--- src/rtl/reg_bank_if.sv ---
// Register bank access bundle: one write port, two read ports, stack pointer tap.
// Latency: n/a (wiring only).
// Backpressure: none; the control unit holds write signals stable around the clock edge.
interface reg_bank_if;
    logic        reg_write;
    logic [4:0]  write_reg;
    logic [31:0] write_data;
    logic [4:0]  read_reg1;
    logic [4:0]  read_reg2;
    logic [31:0] read_data1;
    logic [31:0] read_data2;
    logic [31:0] sp_out;

    // Control side: drives write and read addresses, receives read data.
    modport master (
        output reg_write, write_reg, write_data, read_reg1, read_reg2,
        input  read_data1, read_data2, sp_out
    );

    // Register bank side.
    modport slave (
        input  reg_write, write_reg, write_data, read_reg1, read_reg2,
        output read_data1, read_data2, sp_out
    );
endinterface

--- src/rtl/reg_bank.sv ---
// 32x32 general-purpose register bank: r0 hardwired to zero, stack pointer resets to SP_INIT.
// Latency: write lands on the next rising edge; reads are combinational, optional same-cycle bypass.
// Backpressure: none; writes are accepted every cycle, a write during reset is lost.
module reg_bank #(
    parameter int          SP_INDEX = 29,
    parameter logic [31:0] SP_INIT  = 32'd227,
    parameter bit          BYPASS   = 1'b1
) (
    input logic       clk,
    input logic       reset_n,
    reg_bank_if.slave bus
);

    localparam logic [4:0] SP_IDX = 5'(SP_INDEX);

    logic [31:0] regs_q [32];
    logic [31:0] regs_d [32];
    logic        wr_en;

    // A write to r0 is dropped here so r0 never holds anything but zero.
    assign wr_en = bus.reg_write && (bus.write_reg != 5'd0);

    // Next-state: copy of current contents with the addressed register replaced.
    always_comb begin
        regs_d = regs_q;
        if (wr_en) begin
            regs_d[bus.write_reg] = bus.write_data;
        end
        regs_d[0] = '0;
    end

    // Register storage; reset wins over any write presented in the same cycle.
    always_ff @(posedge clk or negedge reset_n) begin
        if (!reset_n) begin
            for (int i = 0; i < 32; i++) begin
                regs_q[i] <= (i == SP_INDEX) ? SP_INIT : 32'd0;
            end
        end else begin
            regs_q <= regs_d;
        end
    end

    // Read port A: zero for r0, write-through when bypass hits, else stored value.
    always_comb begin
        bus.read_data1 = regs_q[bus.read_reg1];
        if (bus.read_reg1 == 5'd0) begin
            bus.read_data1 = '0;
        end else if (BYPASS && wr_en && (bus.write_reg == bus.read_reg1)) begin
            bus.read_data1 = bus.write_data;
        end
    end

    // Read port B: same rules as port A, fully independent.
    always_comb begin
        bus.read_data2 = regs_q[bus.read_reg2];
        if (bus.read_reg2 == 5'd0) begin
            bus.read_data2 = '0;
        end else if (BYPASS && wr_en && (bus.write_reg == bus.read_reg2)) begin
            bus.read_data2 = bus.write_data;
        end
    end

    // Stack pointer tap shows the stored value only, never the bypassed one.
    assign bus.sp_out = regs_q[SP_IDX];

endmodule
--- src/flat_wrapper.sv ---
// flat-port wrapper written by rule: the top's interface ports become plain ports
module reg_bank_flat 
#(
    parameter int          SP_INDEX = 29,
    parameter logic [31:0] SP_INIT  = 32'd227,
    parameter bit          BYPASS   = 1'b1
)
  (clk, reset_n, bus_reg_write, bus_write_reg, bus_write_data, bus_read_reg1, bus_read_reg2, bus_read_data1, bus_read_data2, bus_sp_out);
  reg_bank_if bus_i ();
  input logic clk;
  input logic reset_n;
  input wire logic [$bits(bus_i.reg_write)-1:0] bus_reg_write;
  input wire logic [$bits(bus_i.write_reg)-1:0] bus_write_reg;
  input wire logic [$bits(bus_i.write_data)-1:0] bus_write_data;
  input wire logic [$bits(bus_i.read_reg1)-1:0] bus_read_reg1;
  input wire logic [$bits(bus_i.read_reg2)-1:0] bus_read_reg2;
  output wire logic [$bits(bus_i.read_data1)-1:0] bus_read_data1;
  output wire logic [$bits(bus_i.read_data2)-1:0] bus_read_data2;
  output wire logic [$bits(bus_i.sp_out)-1:0] bus_sp_out;
  assign bus_i.reg_write = bus_reg_write;
  assign bus_i.write_reg = bus_write_reg;
  assign bus_i.write_data = bus_write_data;
  assign bus_i.read_reg1 = bus_read_reg1;
  assign bus_i.read_reg2 = bus_read_reg2;
  assign bus_read_data1 = bus_i.read_data1;
  assign bus_read_data2 = bus_i.read_data2;
  assign bus_sp_out = bus_i.sp_out;
  reg_bank #(.SP_INDEX(SP_INDEX), .SP_INIT(SP_INIT), .BYPASS(BYPASS)) u_core (.clk(clk), .reset_n(reset_n), .bus(bus_i));
endmodule
--- config.mk ---
export PLATFORM = ihp-sg13g2
export DESIGN_NAME = reg_bank_flat
export DESIGN_NICKNAME = d
export VERILOG_FILES = /design/src/rtl/reg_bank_if.sv /design/src/rtl/reg_bank.sv /design/src/flat_wrapper.sv
export SDC_FILE = /design/constraint.sdc
export NUM_CORES = 2
export LEC_CHECK = 0
export BUFFER_PORTS_ARGS = -buffer_cell sg13g2_buf_2
export CAP_MARGIN = 20
export CORE_MARGIN = 35
export CORE_UTILIZATION = 40
export DETAILED_ROUTE_END_ITERATION = 10
export SETUP_SLACK_MARGIN = 0.5
export SLEW_MARGIN = 10
export SYNTH_ARGS = -nofsm -noshare
export SYNTH_HDL_FRONTEND = slang
export SYNTH_SLANG_ARGS = --single-unit
--- constraint.sdc ---
create_clock -name clk -period 1.9 [get_ports clk]
set_clock_uncertainty 0.05 [all_clocks]
set_input_delay 0.38 -clock clk [delete_from_list [all_inputs] [get_ports clk]]
set_output_delay 0.38 -clock clk [all_outputs]
set_load 0.005 [all_outputs]
==> flow_metrics.tcl <==
set metrics [dict create \
    grt_pass1_wl_um 384000 \
    num_vias 40400 \
    antenna_found_initial 5 \
    nNetsFinal 5253 \
    critPathCaptureType "primary output" \
    syn-num-nets 4118 \
    fin_area_sq_mm 0.125 \
    final_cell_mix "mux2_1, dfrbpq_1, buf_1, mux4_1, buf_2" \
    power.switching_mw 12.9 \
    final_common_cell "mux2_1" \
    avgSynthCellArea_sq_um 25.1 \
    place_area_sq_mm 0.111 \
    start_kind "input port" \
    max_freq_mhz 424 \
    dr.pass1.iters 5 \
    path_class "in -> out" \
    swShare_pct 19.5 \
    cts.sinks 992 \
    ys_seq_area_share_pct 47.5 \
    synth_top_area_share_pct 47.5 \
    max-cap-violations 0 \
    hold_viol 0 \
    worstPathMaxFanout 8 \
    io_pins 146 \
    die_h_um 576 \
    syn_inst 4068 \
    seq_power_share_pct 54.1 \
    drc 0 \
    cp_data_required_time_ps 1470 \
    grt.overflow.total 0 \
    grt_pass1_vias 41900 \
    yosys-top-cells-area "dfrbpq_1, mux2_1, mux4_1" \
    port_buffers 145 \
    finalSetupViolations 64 \
    globalplace.congestion 0.532 \
    synth_cell_type_count 37 \
    drv_fanout 1 \
    drt_wl_total_um 277000 \
    power.internal_mw 53.1 \
    tap-cell-count 0 \
    wl_per_cell_um 53.3 \
    grt_max_degree 17 \
    dr_wl_metal4_um 12500 \
    period_minus_slack_ps 2360 \
    drt-initial-drc-count 3258 \
    dieArea_sq_mm 0.331 \
    rows 133 \
    synthFlopType "dfrbpq_1" \
    maxSlewViolCount 0 \
    wl_metal2_um 134000 \
    area_delta_synth_final_pct 22.1 \
    clockRootBuffer "buf_16" \
    synth_area_leader_cell "dfrbpq_1" \
    outcome "finished, violations left" \
    viasPerCell 7.76 \
    cts.path.max_buffers 4 \
    htree_num_levels 5 \
    yosys_warnings 1 \
    place_hpwl_um 213000 \
    numCtsBuffers 173 \
    cts.clk_slew.worst_paths_ps 30 \
    ant_nets 0 \
    powerDensity_mw_per_mm2 529 \
    cts_hold_buf 0 \
    floorplan.initialDensity_pct 40.2 \
    rsz0062_at_grt "yes" \
    p_leak_nw 9370 \
    arrival_ps 1930 \
    violations "fanout limit, setup timing" \
    worst_hold_slack_ps 171 \
    maxSlewHeadroom_pct 80.3 \
    die_w_um 576 \
    ys_seq_elements 992 \
    tightest_slew_ps 494 \
    cts_tree "done" \
    pwr-share-comb_pct 15.0 \
    utilization_pct 49.1 \
    synth.cell_area_sq_mm 0.102 \
    fin_crit_sh_pct 124 \
    clock_latency_ps 410 \
    drive_above_1_share_pct 25.3 \
    grtUsageTotal_pct 10.5 \
    wl_metal3_um 130000 \
    pwr-share-clk_pct 30.9 \
    ir_drop_mv 30.8 \
    fp.coreArea_sq_mm 0.254 \
    hold_class "in -> reg" \
    setup_ws_ps -461 \
]
-- flip-flops by register name, summed over array words and instances, names as in the netlist --
| register | cells |
|---|---|
| u_core.bus.sp_out | 32 |
| u_core.regs_q | 960 |
-- power groups by stage --
stage	Clock, mW	Combinational, mW	Sequential (mW)
after floorplan	0	6.28	35.0
after global placement	0	8.90	35.7
after detailed placement	0	9.00	35.8
after CTS	20.3	9.49	35.7
after global routing	21.1	10.5	36.1
final	20.4	9.90	35.8
-- routing by layer --
metal	vias to the layer above	GRT usage, %	part of all wire (%)
Metal1	18900	-	-
Metal5	-	0.115	0.40
Metal3	1455	17.8	47
Metal2	20000	24.1	48
Metal4	43	0.453	4.5
-- cells in the mapped netlist, types with 2 or more instances --
master       n
a21o_1      31
a21oi_1     65
a221oi_1   137
a22oi_1    132
and2_1      33
and3_1       7
and4_1      12
buf_1      168
buf_16      19
buf_2       64
buf_4      110
buf_8      185
dfrbpq_1   992
inv_1       20
inv_2        5
mux2_1    1072
mux4_1     390
nand2_1     84
nand2b_1   122
nand2b_2     2
nand3_1     11
nand4_1      6
nor2_1      88
nor2_2       4
nor2b_1     18
nor2b_2      2
nor3_1      61
nor3_2       9
nor4_1      15
nor4_2       2
o21ai_1    176
or2_1       12
or4_1        2
xnor2_1      4
xor2_1       6
-- timing repair --
action	CTS	global route
gates resized for setup	337	185
pin swaps	136	110
setup buffers	62	67
endpoints found under the setup margin	103	214
-- worst max-delay path, cell delays in order --
cell      delay (ps)
buf_4            100
buf_8            100
buf_16            80
mux2_1           160
a221oi_1         180
nor3_2           100
a221oi_1         330
nor3_2           100
buf_2            100
a21o_2           180
buf_8            100
-- metrics by stage --
step | std cells | worst slack, ps | power, mW | TNS, ps
after floorplan | 4068 | 213 | 41.3 | 0
after global placement | 4895 | -513 | 44.6 | -25500
after detailed placement | 4899 | -538 | 44.8 | -29130
after CTS | 5138 | -446 | 65.5 | -18270
after global routing | 5207 | -521 | 67.6 | -24460
final | 5208 | -461 | 66.1 | -19980
-- area by class of cell --
| class | instances | area [sq um] |
|---|---|---|
| repair buffers | 1506 | 22400 |
| clock buffers | 177 | 8030 |
| inverters | 25 | 158 |
| fillers | 13100 | 129000 |
| multi-input cells | 2505 | 45600 |
| diodes | 3 | 16.3 |
| flip-flops and latches | 992 | 48700 |
-- kinds of logic after synthesis --
group           count (synthesis)  share of synthesized area, %
mux                          1462                          33.6
flops                         992                          47.5
buf+inv                       571                          8.58
compound gates                541                          5.87
simple gates                  492                          4.32
xor+xnor                       10                         0.142
-- final timing paths --
check | from | endpoint | slack [ps] | cells after the start
min | bus_write_data[13] | u_core.regs_q[525] | 170 | 2
max reg2reg | u_core.bus.sp_out[0] | u_core.bus.sp_out[0] | 1290 | 4
min in group asynchronous | reset_n | u_core.regs_q[701] | 320 | 3
max | bus_read_reg2[1] | bus_read_data2[22] | -460 | 11
min reg2reg | u_core.regs_q[392] | u_core.regs_q[392] | 250 | 2
max in group asynchronous | reset_n | u_core.regs_q[20] | 800 | 6
(Power assumes the default switching activity.)
